`src/rtl/ripple_count_sampler.sv`:
```
// ripple_count_sampler: synchronises a free-running ripple counter into clk and
// accumulates its increments over a programmable window, returned on valid/ready.
module ripple_count_sampler #(
    parameter int CNT_W = 4,
    parameter int ACC_W = 16,
    parameter int WIN_W = 16
) (
    input  logic             clk,
    input  logic             rst,
    input  logic [CNT_W-1:0] ripple_q,
    input  logic             start,
    input  logic [WIN_W-1:0] win_len,
    output logic             busy,
    output logic             res_valid,
    input  logic             res_ready,
    output logic [ACC_W-1:0] res_count,
    output logic             res_ovf
);
    typedef enum logic [1:0] {IDLE, ARM, MEASURE, DONE} state_t;
    state_t state_q, state_d;
    logic [CNT_W-1:0] s1_q, s2_q, s3_q, base_q, base_d, delta;
    logic [WIN_W-1:0] win_reg_q, win_reg_d, win_cnt_q, win_cnt_d;
    logic [ACC_W-1:0] acc_q, acc_d;
    logic [ACC_W:0] sum;
    logic ovf_q, ovf_d, stable, last;

    always_ff @(posedge clk or posedge rst) begin
        if (rst) begin
            state_q   <= IDLE;
            s1_q      <= '0;
            s2_q      <= '0;
            s3_q      <= '0;
            base_q    <= '0;
            win_reg_q <= '0;
            win_cnt_q <= '0;
            acc_q     <= '0;
            ovf_q     <= 1'b0;
        end else begin
            state_q   <= state_d;
            s1_q      <= ripple_q;
            s2_q      <= s1_q;
            s3_q      <= s2_q;
            base_q    <= base_d;
            win_reg_q <= win_reg_d;
            win_cnt_q <= win_cnt_d;
            acc_q     <= acc_d;
            ovf_q     <= ovf_d;
        end
    end

    // A repeated sample cannot be a ripple intermediate code
    assign stable = s2_q == s3_q;
    assign delta  = s2_q - base_q;
    assign sum    = {1'b0, acc_q} + (ACC_W+1)'(delta);
    assign last   = win_cnt_q == win_reg_q - WIN_W'(1);

    always_comb begin
        state_d = state_q;
        case (state_q)
            IDLE:    if (start) state_d = ARM;
            ARM:     if (stable) state_d = win_reg_q == '0 ? DONE : MEASURE;
            MEASURE: if (last) state_d = DONE;
            DONE:    if (res_ready) state_d = IDLE;
            default: state_d = IDLE;
        endcase
    end

    always_comb begin
        win_reg_d = win_reg_q;
        win_cnt_d = win_cnt_q;
        base_d    = base_q;
        acc_d     = acc_q;
        ovf_d     = ovf_q;
        if (state_q == IDLE && start) begin
            win_reg_d = win_len;
            acc_d     = '0;
            ovf_d     = 1'b0;
        end
        if (state_q == ARM && stable) begin
            base_d    = s2_q;
            win_cnt_d = '0;
        end
        if (state_q == MEASURE) begin
            win_cnt_d = win_cnt_q + WIN_W'(1);
            if (stable) begin
                base_d = s2_q;
                acc_d  = sum[ACC_W] ? '1 : sum[ACC_W-1:0];
                ovf_d  = ovf_q | sum[ACC_W];
            end
        end
    end

    always_comb begin
        busy      = state_q != IDLE;
        res_valid = state_q == DONE;
        res_count = acc_q;
        res_ovf   = ovf_q;
    end
endmodule
```
`config.mk`:
```
export PLATFORM = asap7
export DESIGN_NAME = ripple_count_sampler
export DESIGN_NICKNAME = d
export VERILOG_FILES = /design/src/rtl/ripple_count_sampler.sv
export SDC_FILE = /design/constraint.sdc
export NUM_CORES = 1
export LEC_CHECK = 0
export ABC_CLOCK_PERIOD_IN_PS = 610
export BUFFER_PORTS_ARGS = -buffer_cell BUFx4_ASAP7_75t_R
export CAP_MARGIN = 5
export CORE_UTILIZATION = 45
export CORNER = BC
export DETAILED_ROUTE_END_ITERATION = 6
export GPL_TIMING_DRIVEN = 0
export MAX_ROUTING_LAYER = M5
export PLACE_DENSITY = 0.63
export SYNTH_ARGS = -nofsm -noshare
export SYNTH_HDL_FRONTEND = slang
export SYNTH_SLANG_ARGS = --single-unit
```
`constraint.sdc`:
```
# times in ps, capacitances in fF
create_clock -name clk -period 610 [get_ports clk]
set_input_delay 0 -clock clk [delete_from_list [all_inputs] [get_ports clk]]
set_output_delay 0 -clock clk [all_outputs]
set_load 10 [all_outputs]
```
==> summary.md, run 1 <==
| Metric | Value |
|---|---|
| Starting Density | `46.0%` |
| Setup WS post-layout | `184 ps` |
| Pin slew with the least headroom to its limit | `123 ps` |
| Worst-path clk slew | `17 ps` |
| Total of max-cap violations | `0` |
| Cell variety after synth | `38` |
| Routed WL per cell | `1.69 um` |
| P_int | `537 uW` |
| Sw frac | `41.6%` |
| First-pass GRT wire length | `1.96 mm` |
| Clock Tree Buf Depth | `2` |
| Final Non-Filler Cells | `695` |
| Slew headroom | `61.4%` |
| Die Y | `13.5 um` |
| Chip width | `13.5 um` |
| Die ar. | `183 sq um` |
| # diodes | `0` |
| Crit Path Class | `reg2reg` |
| Number of global-route vias before repair | `4314` |
| Nets | `634` |
| CP Data Arrival Time | `461 ps` |
| Final core utilization | `58.9%` |
| Placed Cells | `609` |
| Clock power share | `14.2%` |
| Via count | `4429` |
| Critical path launch point type | `flip-flop` |
| Largest net degree at the start of global routing | `35` |
| Row count | `42` |
| Ys Warns | `1` |
| Remaining antenna violation count | `0` |
| Worst Setup End Kind | `flip-flop` |
| HP Class | `in2async` |
| Fin. Hold Viols | `0` |
| Tcrit/Tclk final | `69.8%` |
| Worst-Skew Late Latency | `47 ps` |
| Register area share after synthesis | `42.3%` |
| Routability cong. | `0.566` |
| Flop pwr share | `29.3%` |
| Initial DRC Count | `69` |
| Clk sinks | `67` |
| Number of port buffers | `42` |
| CTS Buf Count | `9` |
| Synth Flop Type | `DFFASRHQNx1` |
| Fin Clk Skew | `2.90 ps` |
| GRT Total Usage | `11.0%` |
| Pre-Repair DR Iteration Count | `3` |
| Post-CTS Setup Bufs | `0` |
| Grt ovf | `0` |
| Post-Syn Area | `60.0 sq um` |
| #FFs+latches synth | `67` |
| Core Area | `130 sq um` |
| Area Overhead vs Synth | `28.2%` |
| Logic pwr share | `56.5%` |
| RSZ-0062 raised after global routing | `false` |
| I/O pins | `43` |
| Slew Limit Fails | `0` |
| Share of cells above drive strength 1 | `42.4%` |
| Setup TNS | `0 ps` |
| DP Wirelength | `836 um` |
| Via density | `6.37` |
| CP Data Required Time | `645 ps` |
| Mapped Avg Cell Area | `0.144 sq um` |
| CTS tree | `built` |
| Clock root buffer | `BUFx4` |
| NetSw | `383 uW` |
| Run status | `complete, no violations` |
| Dpl ws | `187 ps` |
| Drt total wl | `1.17 mm` |
| Synth Instances | `416` |
| H-tree levels | `3` |
| Worst vdd ir | `0.00269 V` |
| Power per standard cell area | `12000 mW/mm^2` |
| Post-synth ARST share | `100%` |
| DRC viols | `0` |
| Final Critical Period | `426 ps` |
| Worst-path fanout max | `8` |
| Leak pwr | `0.0425 uW` |
| FMAX | `2350 MHz` |
| Final setup vio count | `0` |
[power by group through the flow]
stage / Sequential, uW / Combinational (uW) / Clock [uW]
final: 269 / 520 / 131
after global routing: 274 / 540 / 138
after CTS: 270 / 520 / 133
after detailed placement: 274 / 487 / 0
after global placement: 274 / 482 / 0
after floorplan: 265 / 428 / 0
[repair_timing]
item / in CTS / in global routing
gates resized for setup: 0 / 0
hold buffers: 70 / 0
endpoints found under the hold margin: 57 / 0
setup endpoints to repair: 0 / 0
[state kept, by name, summed over array words and instances, names as in the netlist]
| register | cells |
|---|---|
| res_count | 16 |
| win_cnt_q | 16 |
| win_reg_q | 16 |
| base_q | 4 |
| s1_q | 4 |
| s2_q | 4 |
| s3_q | 4 |
| state_q | 2 |
| res_ovf | 1 |
[area by class of cell]
| type | count | area [sq um] |
|---|---|---|
| fillers | 739 | 53.6 |
| multi-input cells | 280 | 30.7 |
| flip-flops and latches | 67 | 25.4 |
| repair buffers | 113 | 9.71 |
| tie cells | 67 | 2.93 |
| well taps | 84 | 2.45 |
| plain buffers | 25 | 1.95 |
| inverters | 43 | 1.90 |
| clock buffers | 12 | 1.46 |
| clock inverters | 4 | 0.379 |
[synth_stat cells, types with 2 or more instances]
| master | number | area [sq um] |
|---|---|---|
| NOR3x1 | 3 | 0.481 |
| AND4x1 | 6 | 0.612 |
| AO32x1 | 2 | 0.233 |
| OR3x4 | 2 | 0.262 |
| NAND2x1 | 45 | 3.94 |
| AO21x1 | 20 | 1.75 |
| AND5x1 | 6 | 0.700 |
| AND3x1 | 14 | 1.22 |
| NOR2x1 | 7 | 0.612 |
| OAI22x1 | 3 | 0.437 |
| OR5x1 | 8 | 0.933 |
| INVx1 | 43 | 1.88 |
| OR3x1 | 21 | 1.84 |
| XOR2x2 | 8 | 1.28 |
| OR2x2 | 6 | 0.525 |
| OA211x2 | 5 | 0.583 |
| AND2x2 | 12 | 1.05 |
| OR4x2 | 2 | 0.233 |
| FAx1 | 4 | 0.816 |
| OAI21x1 | 17 | 1.98 |
| DFFASRHQNx1 | 67 | 25.4 |
| OA31x2 | 2 | 0.437 |
| OA21x2 | 38 | 3.88 |
| XNOR2x2 | 25 | 4.01 |
| AOI21x1 | 5 | 0.583 |
| OR4x1 | 11 | 1.12 |
| MAJx2 | 2 | 0.262 |
| BUFx2 | 22 | 1.60 |
[metrics by stage]
step	hold WS, ps	instance area [sq um]	total power, uW
4_1_cts	0.399	76.9	922
5_1_grt	0.0810	76.9	951
2_1_floorplan	-9.97	62.9	693
3_3_place_gp	6.26	69.6	756
3_5_place_dp	6.30	69.9	761
6_report	2.70	76.9	920
[worst paths after layout]
path,slack [ps],startpoint,depth (start not counted),endpoint
max,184,s2_q[0]$_DFF_PP0_,15,res_count[13]$_DFF_PP0_
min,3,rst,4,win_cnt_q[4]$_DFFE_PP0P_
max reg2reg,184,s2_q[0]$_DFF_PP0_,15,res_count[13]$_DFF_PP0_
min reg2reg,29,s1_q[2]$_DFF_PP0_,1,s2_q[2]$_DFF_PP0_
max in group asynchronous,542,rst,5,res_count[11]$_DFF_PP0_
min in group clk,3,ripple_q[0],5,s1_q[0]$_DFF_PP0_
[kinds of logic after synthesis]
family                   after synthesis  share of synthesized area, %
buffers and inverters                 68                          6.39
AO/OA/AOI/OAI                         97                          17.7
other                                  1                        0.0729
XOR/XNOR                              33                          8.82
adder cells (fa/ha/maj)                6                          1.80
AND/OR/NAND/NOR                      144                          22.8
flip-flops                            67                          42.3
[routing by layer]
layer  wire (um)  GRT usage, %
M4            70          1.94
M3           622          18.2
M2           443          17.4
M7             0             -
M5            38          3.35
M6             0             -
[layout by cell type (no fill, tap or decap), types with 6 or more instances in the layout]
cell type     n
BUFx2        93
DFFASRHQNx1  67
TIEHIx1      67
BUFx4        51
NAND2x1      45
INVx1        42
OA21x2       38
XNOR2x2      25
OR3x1        21
AO21x1       20
OAI21x1      17
AND3x1       14
AND2x2       12
OR4x1        11
OR5x1         8
XOR2x2        8
NOR2x1        7
AND4x1        6
OR2x2         6
AND5x1        6
[critical path: stages, from the launching register on]
cell         delay [ps]
DFFASRHQNx1          51
INVx1                25
OR2x2                23
FAx1                 28
INVx1                16
FAx1                 26
FAx1                 33
FAx1                 20
BUFx2                26
OR4x1                37
OR3x1                23
BUFx2                23
NAND2x1              28
OR3x1                21
AND2x2               15
OA21x2               15
No activity file was read; power rests on OpenSTA's default activity.
==> inputs of run 2 (changes only) <==
- ABC_CLOCK_PERIOD_IN_PS: 610 -> 350
- PLACE_DENSITY: 0.63 -> 0.65
- clock period: 610 -> 350 ps (I/O delays scaled with it)
==> run 2 against run 1 <==
Compared with the run above:
- clock skew increased by 0.11 ps
- via count up 3.0%
- total power grew 77%
- non-clock buffer count grew 15
- setup slack worse by 180 ps
- final area up 2.1%
- global-route usage increased by 0.43 points
- register-to-register slack got worse by 180 ps
- cell count increased by 2.2%
- wire length up 4.9%
- critical path type unchanged
- critical endpoint unchanged
- largest power group unchanged
==> summary.md, run 2 (synthesis results as in run 1) <==
| Metric | Value |
|---|---|
| Pre-Repair DR Iteration Count | `3` |
| I/O pins | `43` |
| Setup TNS | `0 ps` |
| Number of global-route vias before repair | `4394` |
| Worst-path fanout max | `7` |
| Die ar. | `183 sq um` |
| Final Critical Period | `341 ps` |
| Chip width | `13.5 um` |
| Filler instances | `687` |
| Remaining antenna violation count | `0` |
| Routability cong. | `0.572` |
| Pin slew with the least headroom to its limit | `62.0 ps` |
| Worst-path clk slew | `18 ps` |
| Fin. Hold Viols | `0` |
| Worst vdd ir | `0.00520 V` |
| Die Y | `13.5 um` |
| Routed WL per cell | `1.73 um` |
| DRC viols | `0` |
| Slew Limit Fails | `0` |
| Area of the multi-input gates | `30.8 sq um` |
| Worst Setup End Kind | `flip-flop` |
| GRT Total Usage | `11.4%` |
| Initial DRC Count | `80` |
| Clock Tree Buf Depth | `2` |
| Nets | `649` |
| CTS tree | `built` |
| Commonest non-fill, non-tap cell in the layout | `BUFx2` |
| DP Wirelength | `846 um` |
| Core Area | `130 sq um` |
| Placed Cells | `610` |
| CTS Buf Count | `9` |
| Row count | `42` |
| FMAX | `2930 MHz` |
| Starting Density | `46.0%` |
| Crit Path Class | `reg2reg` |
| HP Class | `in2reg` |
| Power per standard cell area | `20700 mW/mm^2` |
| CP Data Required Time | `385 ps` |
| Drt total wl | `1.23 mm` |
| Worst-Skew Late Latency | `48 ps` |
| Largest net degree at the start of global routing | `24` |
| # diodes | `0` |
| Final setup vio count | `0` |
| Share of cells above drive strength 1 | `44.6%` |
| Final Non-Filler Cells | `710` |
| Grt ovf | `0` |
| Run status | `complete, no violations` |
| Leak pwr | `0.0442 uW` |
| Critical path launch point type | `flip-flop` |
| CP Data Arrival Time | `376 ps` |
| RSZ-0062 raised after global routing | `true` |
| Tcrit/Tclk final | `97.4%` |
| Via density | `6.43` |
| Clock root buffer | `BUFx4` |
| Fin Clk Skew | `3.01 ps` |
| Number of port buffers | `42` |
| Slew headroom | `80.6%` |
| Via count | `4562` |
| Total of max-cap violations | `0` |
| Area after DPL | `70.4 sq um` |
| Area Overhead vs Synth | `30.9%` |
| Most frequent cells in the layout | `BUFx2, DFFASRHQNx1, TIEHIx1` |
| Finished Cell Area | `78.5 sq um` |
| First-pass GRT wire length | `2.02 mm` |
| H-tree levels | `3` |
| Clk sinks | `67` |
| Register Area | `25.4 sq um` |
==> run 2: power by group <==
part	switching (uW)	internal, uW	total [uW]
registers	101	364	465
clock network	116	108	224
logic	457	481	938
total	674	953	1630
==> run 2: metal layers <==
layer / wire [um] / track usage [%] / vias up
M1: - / - / 1756
M2: 438 / 17.4 / 2580
M3: 679 / 19.5 / 191
M6: 0 / - / 0
M4: 70 / 1.88 / 35
M5: 43 / 3.55 / 0
M7: 0 / - / -
==> run 2: cell type report <==
| cell class | instances | share of cell area, % |
|---|---|---|
| sequential | 67 | 32.4 |
| clock inverter | 5 | 0.520 |
| timing repair buffer | 130 | 14.5 |
| clock buffer | 11 | 1.76 |
| tap | 84 | 3.12 |
| multi-input combinational | 280 | 39.2 |
| tie | 67 | 3.73 |
| inverter | 43 | 2.49 |
| buffer | 23 | 2.32 |
==> run 2: path summary, 6_finish.rpt <==
kind	startpoint	to	slack, ps	depth (start not counted)
hold / removal	res_ready	state_q[0]$_DFFE_PP0P_	4	5
setup reg to reg	base_q[0]$_DFF_PP0_	res_count[13]$_DFF_PP0_	9	13
max in group asynchronous	rst	res_count[8]$_DFF_PP0_	285	7
min in group asynchronous	rst	res_ovf$_DFF_PP0_	9	6
setup / recovery	base_q[0]$_DFF_PP0_	res_count[13]$_DFF_PP0_	9	13
hold reg to reg	s1_q[2]$_DFF_PP0_	s2_q[2]$_DFF_PP0_	29	1
==> run 2: through the flow <==
step           utilization [%]  power [uW]  hold WS (ps)  setup slack [ps]
4_1_cts                   60.1        1630         0.376             -6.50
3_3_place_gp              53.5        1320          6.26             -51.0
6_report                  60.2        1630          3.92              9.01
5_1_grt                   60.2        1680         0.955             -5.12
2_1_floorplan                -        1210         -9.97             -33.1
3_5_place_dp              54.0        1330          6.29             -53.7
==> run 2: timing repair <==
item / 4_1_cts / 5_1_grt
endpoints found under the hold margin: 46 / 1
pin swaps: 10 / 11
gates resized for setup: 2 / 2
hold buffers: 73 / 1
setup endpoints to repair: 17 / 12
setup buffers: 9 / 3
==> run 2: worst max-delay path, stage by stage, from the launching register on <==
cell and delay, ps:
DFFASRHQNx1 41, BUFx3 15, OR2x2 18, FAx1 30, INVx1 13, FAx1 25, FAx1 37, FAx1 23
OR4x1 33, OR3x1 28, NAND2x2 17, OR3x1 16, AND2x2 15, OA21x2 15
==> inputs of run 3 (changes only) <==
- RECOVER_POWER: unset -> 100
==> run 3 against run 2 <==
Compared with the run above:
- largest power group unchanged
- register-to-register slack got worse by 2 ps
- global-route usage unchanged
- first-iteration DRC count stayed put
- worst hold slack about the same
- critical path depth unchanged
- sequential power is essentially flat
- total power decreased by 0.91%
- wire length is 0.16% higher
- clock skew about the same
- final area shrank 1.3%
- clock power barely moved
- die area stayed put
==> summary.md, run 3 (synthesis results as in run 1) <==
| Metric | Value |
|---|---|
| Worst-path clk slew | `18 ps` |
| Die Y | `13.5 um` |
| Setup WS post-layout | `7.43 ps` |
| WHS Path Cells | `5` |
| Share of cells above drive strength 1 | `44.4%` |
| Reg-to-reg critical path startpoint | `base_q[0]$_DFF_PP0_` |
| Worst-Skew Late Latency | `48 ps` |
| Largest net degree at the start of global routing | `24` |
| Crit path max-delay family | `simple AND/OR/NAND/NOR gates` |
| Fin. Hold Viols | `0` |
| Leak pwr | `0.0429 uW` |
| Clk sinks | `67` |
| Area Overhead vs Synth | `29.1%` |
| Flop pwr share | `28.8%` |
| Crit Path Class | `reg2reg` |
| Crit path largest cell delay | `41 ps` |
| CP Data Required Time | `385 ps` |
| Critical register-to-register path endpoint | `res_count[13]$_DFF_PP0_` |
| Drt total wl | `1.23 mm` |
| Final setup vio count | `0` |
| Worst Setup End Kind | `flip-flop` |
| Row count | `42` |
| Number of global-route vias before repair | `4394` |
| Power per standard cell area | `20800 mW/mm^2` |
| Tcrit/Tclk final | `97.9%` |
| Slew headroom | `73.8%` |
| # diodes | `0` |
| Run status | `complete, no violations` |
| Total of max-cap violations | `0` |
| Pin slew with the least headroom to its limit | `83.8 ps` |
| Clock power share | `13.9%` |
| Nets | `649` |
| Fin Clk Skew | `2.97 ps` |
| Hold_sp | `res_ready` |
| Final Critical Period | `343 ps` |
| Worst R2R Path Depth | `13` |
| RSZ-0062 raised after global routing | `true` |
| Chip width | `13.5 um` |
| M3 wire length | `680 um` |
| FMAX | `2920 MHz` |
| Dpl ws | `-53.7 ps` |
| Buf/Inv on CP | `2` |
| CP Data Arrival Time | `378 ps` |
| Logic pwr share | `57.3%` |
| DP Wirelength | `846 um` |
| Grt ovf | `0` |
| Most frequent cells in the layout | `BUFx2, DFFASRHQNx1, TIEHIx1` |
| Area after DPL | `70.4 sq um` |
| P_int | `938 uW` |
| Critical path launch point type | `flip-flop` |
| M2 WL | `435 um` |
| I/O pins | `43` |
| Flop-to-flop setup slack | `7 ps` |
| CTS tree | `built` |
| Worst Hold End | `state_q[0]$_DFFE_PP0P_` |
| Slowest CP cell | `DFFASRHQNx1` |
| HP Class | `in2reg` |
| Via count | `4582` |
| Worst path cell trace | `BUFx3, OR2x2, FAx1, INVx1, FAx1, FAx1, FAx1, OR4x1, OR3x1, NAND2x2, OR3x1, AND2x2, OA21x2` |
| Pre-Repair DR Iteration Count | `3` |
| Core Area | `130 sq um` |
| CTS Buf Count | `9` |
| Clock root buffer | `BUFx4` |
| NetSw | `674 uW` |
| Routed WL per cell | `1.74 um` |
| Clock Tree Buf Depth | `2` |
| Most used cell, CP | `FAx1` |
| DR WL M4 | `74 um` |
| DRC viols | `0` |
| Number of port buffers | `42` |
| Starting Density | `46.0%` |
| First-pass GRT wire length | `2.02 mm` |
| Routability cong. | `0.572` |
| Die ar. | `183 sq um` |
| Finished Cell Area | `77.4 sq um` |
| Commonest non-fill, non-tap cell in the layout | `BUFx2` |
| Via density | `6.45` |
| Worst vdd ir | `0.00492 V` |
| H-tree levels | `3` |
| Initial DRC Count | `80` |
| Sw frac | `41.8%` |
| GRT Total Usage | `11.4%` |
| Slew Limit Fails | `0` |
| Worst-path fanout max | `7` |
| Remaining antenna violation count | `0` |
## run 3: cell type report
cell class,count,area (sq um)
clock inverters,5,0.408
well taps,84,2.45
tie cells,67,2.93
flip-flops and latches,67,25.4
inverters,43,1.94
clock buffers,11,1.39
plain buffers,23,1.82
fillers,702,53.0
multi-input cells,280,30.8
repair buffers,130,10.3
## run 3: stage by stage
stage	setup TNS [ps]	power (uW)	hold WS, ps	utilization, %	instances
6_report	0	1610	3.89	59.4	710
5_1_grt	-5.12	1670	0.955	59.4	710
4_1_cts	-6.50	1630	0.376	60.1	708
3_5_place_dp	-463	1330	6.29	54.0	610
3_3_place_gp	-424	1320	6.26	53.5	608
2_1_floorplan	-203	1210	-9.97	-	482
## run 3: worst max path at each step
stage	start	end	cells past startpoint
global placement	s2_q[0]$_DFF_PP0_	res_count[13]$_DFF_PP0_	15
floorplan	s2_q[0]$_DFF_PP0_	res_count[13]$_DFF_PP0_	15
CTS	base_q[0]$_DFF_PP0_	res_count[13]$_DFF_PP0_	15
detailed placement	s2_q[0]$_DFF_PP0_	res_count[13]$_DFF_PP0_	15
finish	base_q[0]$_DFF_PP0_	res_count[13]$_DFF_PP0_	13
global route	s2_q[0]$_DFF_PP0_	res_count[13]$_DFF_PP0_	13
## run 3: power groups by stage
stage | clock, uW | combinational [uW] | sequential (uW)
final | 224 | 924 | 465
after global routing | 236 | 960 | 471
after CTS | 226 | 937 | 465
after detailed placement | 0 | 853 | 476
after global placement | 0 | 841 | 477
after floorplan | 0 | 748 | 462
## run 3: timing repair
item,CTS,global route
setup buffers,9,3
endpoints found under the setup margin,17,12
pin swaps,10,11
hold buffers,73,1
resized for setup,2,2
hold endpoints to repair,46,1
## run 3: tightest hold or removal path, stage by stage
cell	delay, ps
BUFx2	10
BUFx4	17
NAND2x1	6
AO32x1	17
OR2x2	15
## run 3: layer usage
metal  track usage, %  part of all wire, %  vias to the layer above
M1                  -                    -                     1756
M2               17.4                   35                     2591
M3               19.5                   55                      198
M4               1.88                  6.0                       37
M5               3.55                  3.5                        0
M6                  -                    0                        0
M7                  -                    0                        -
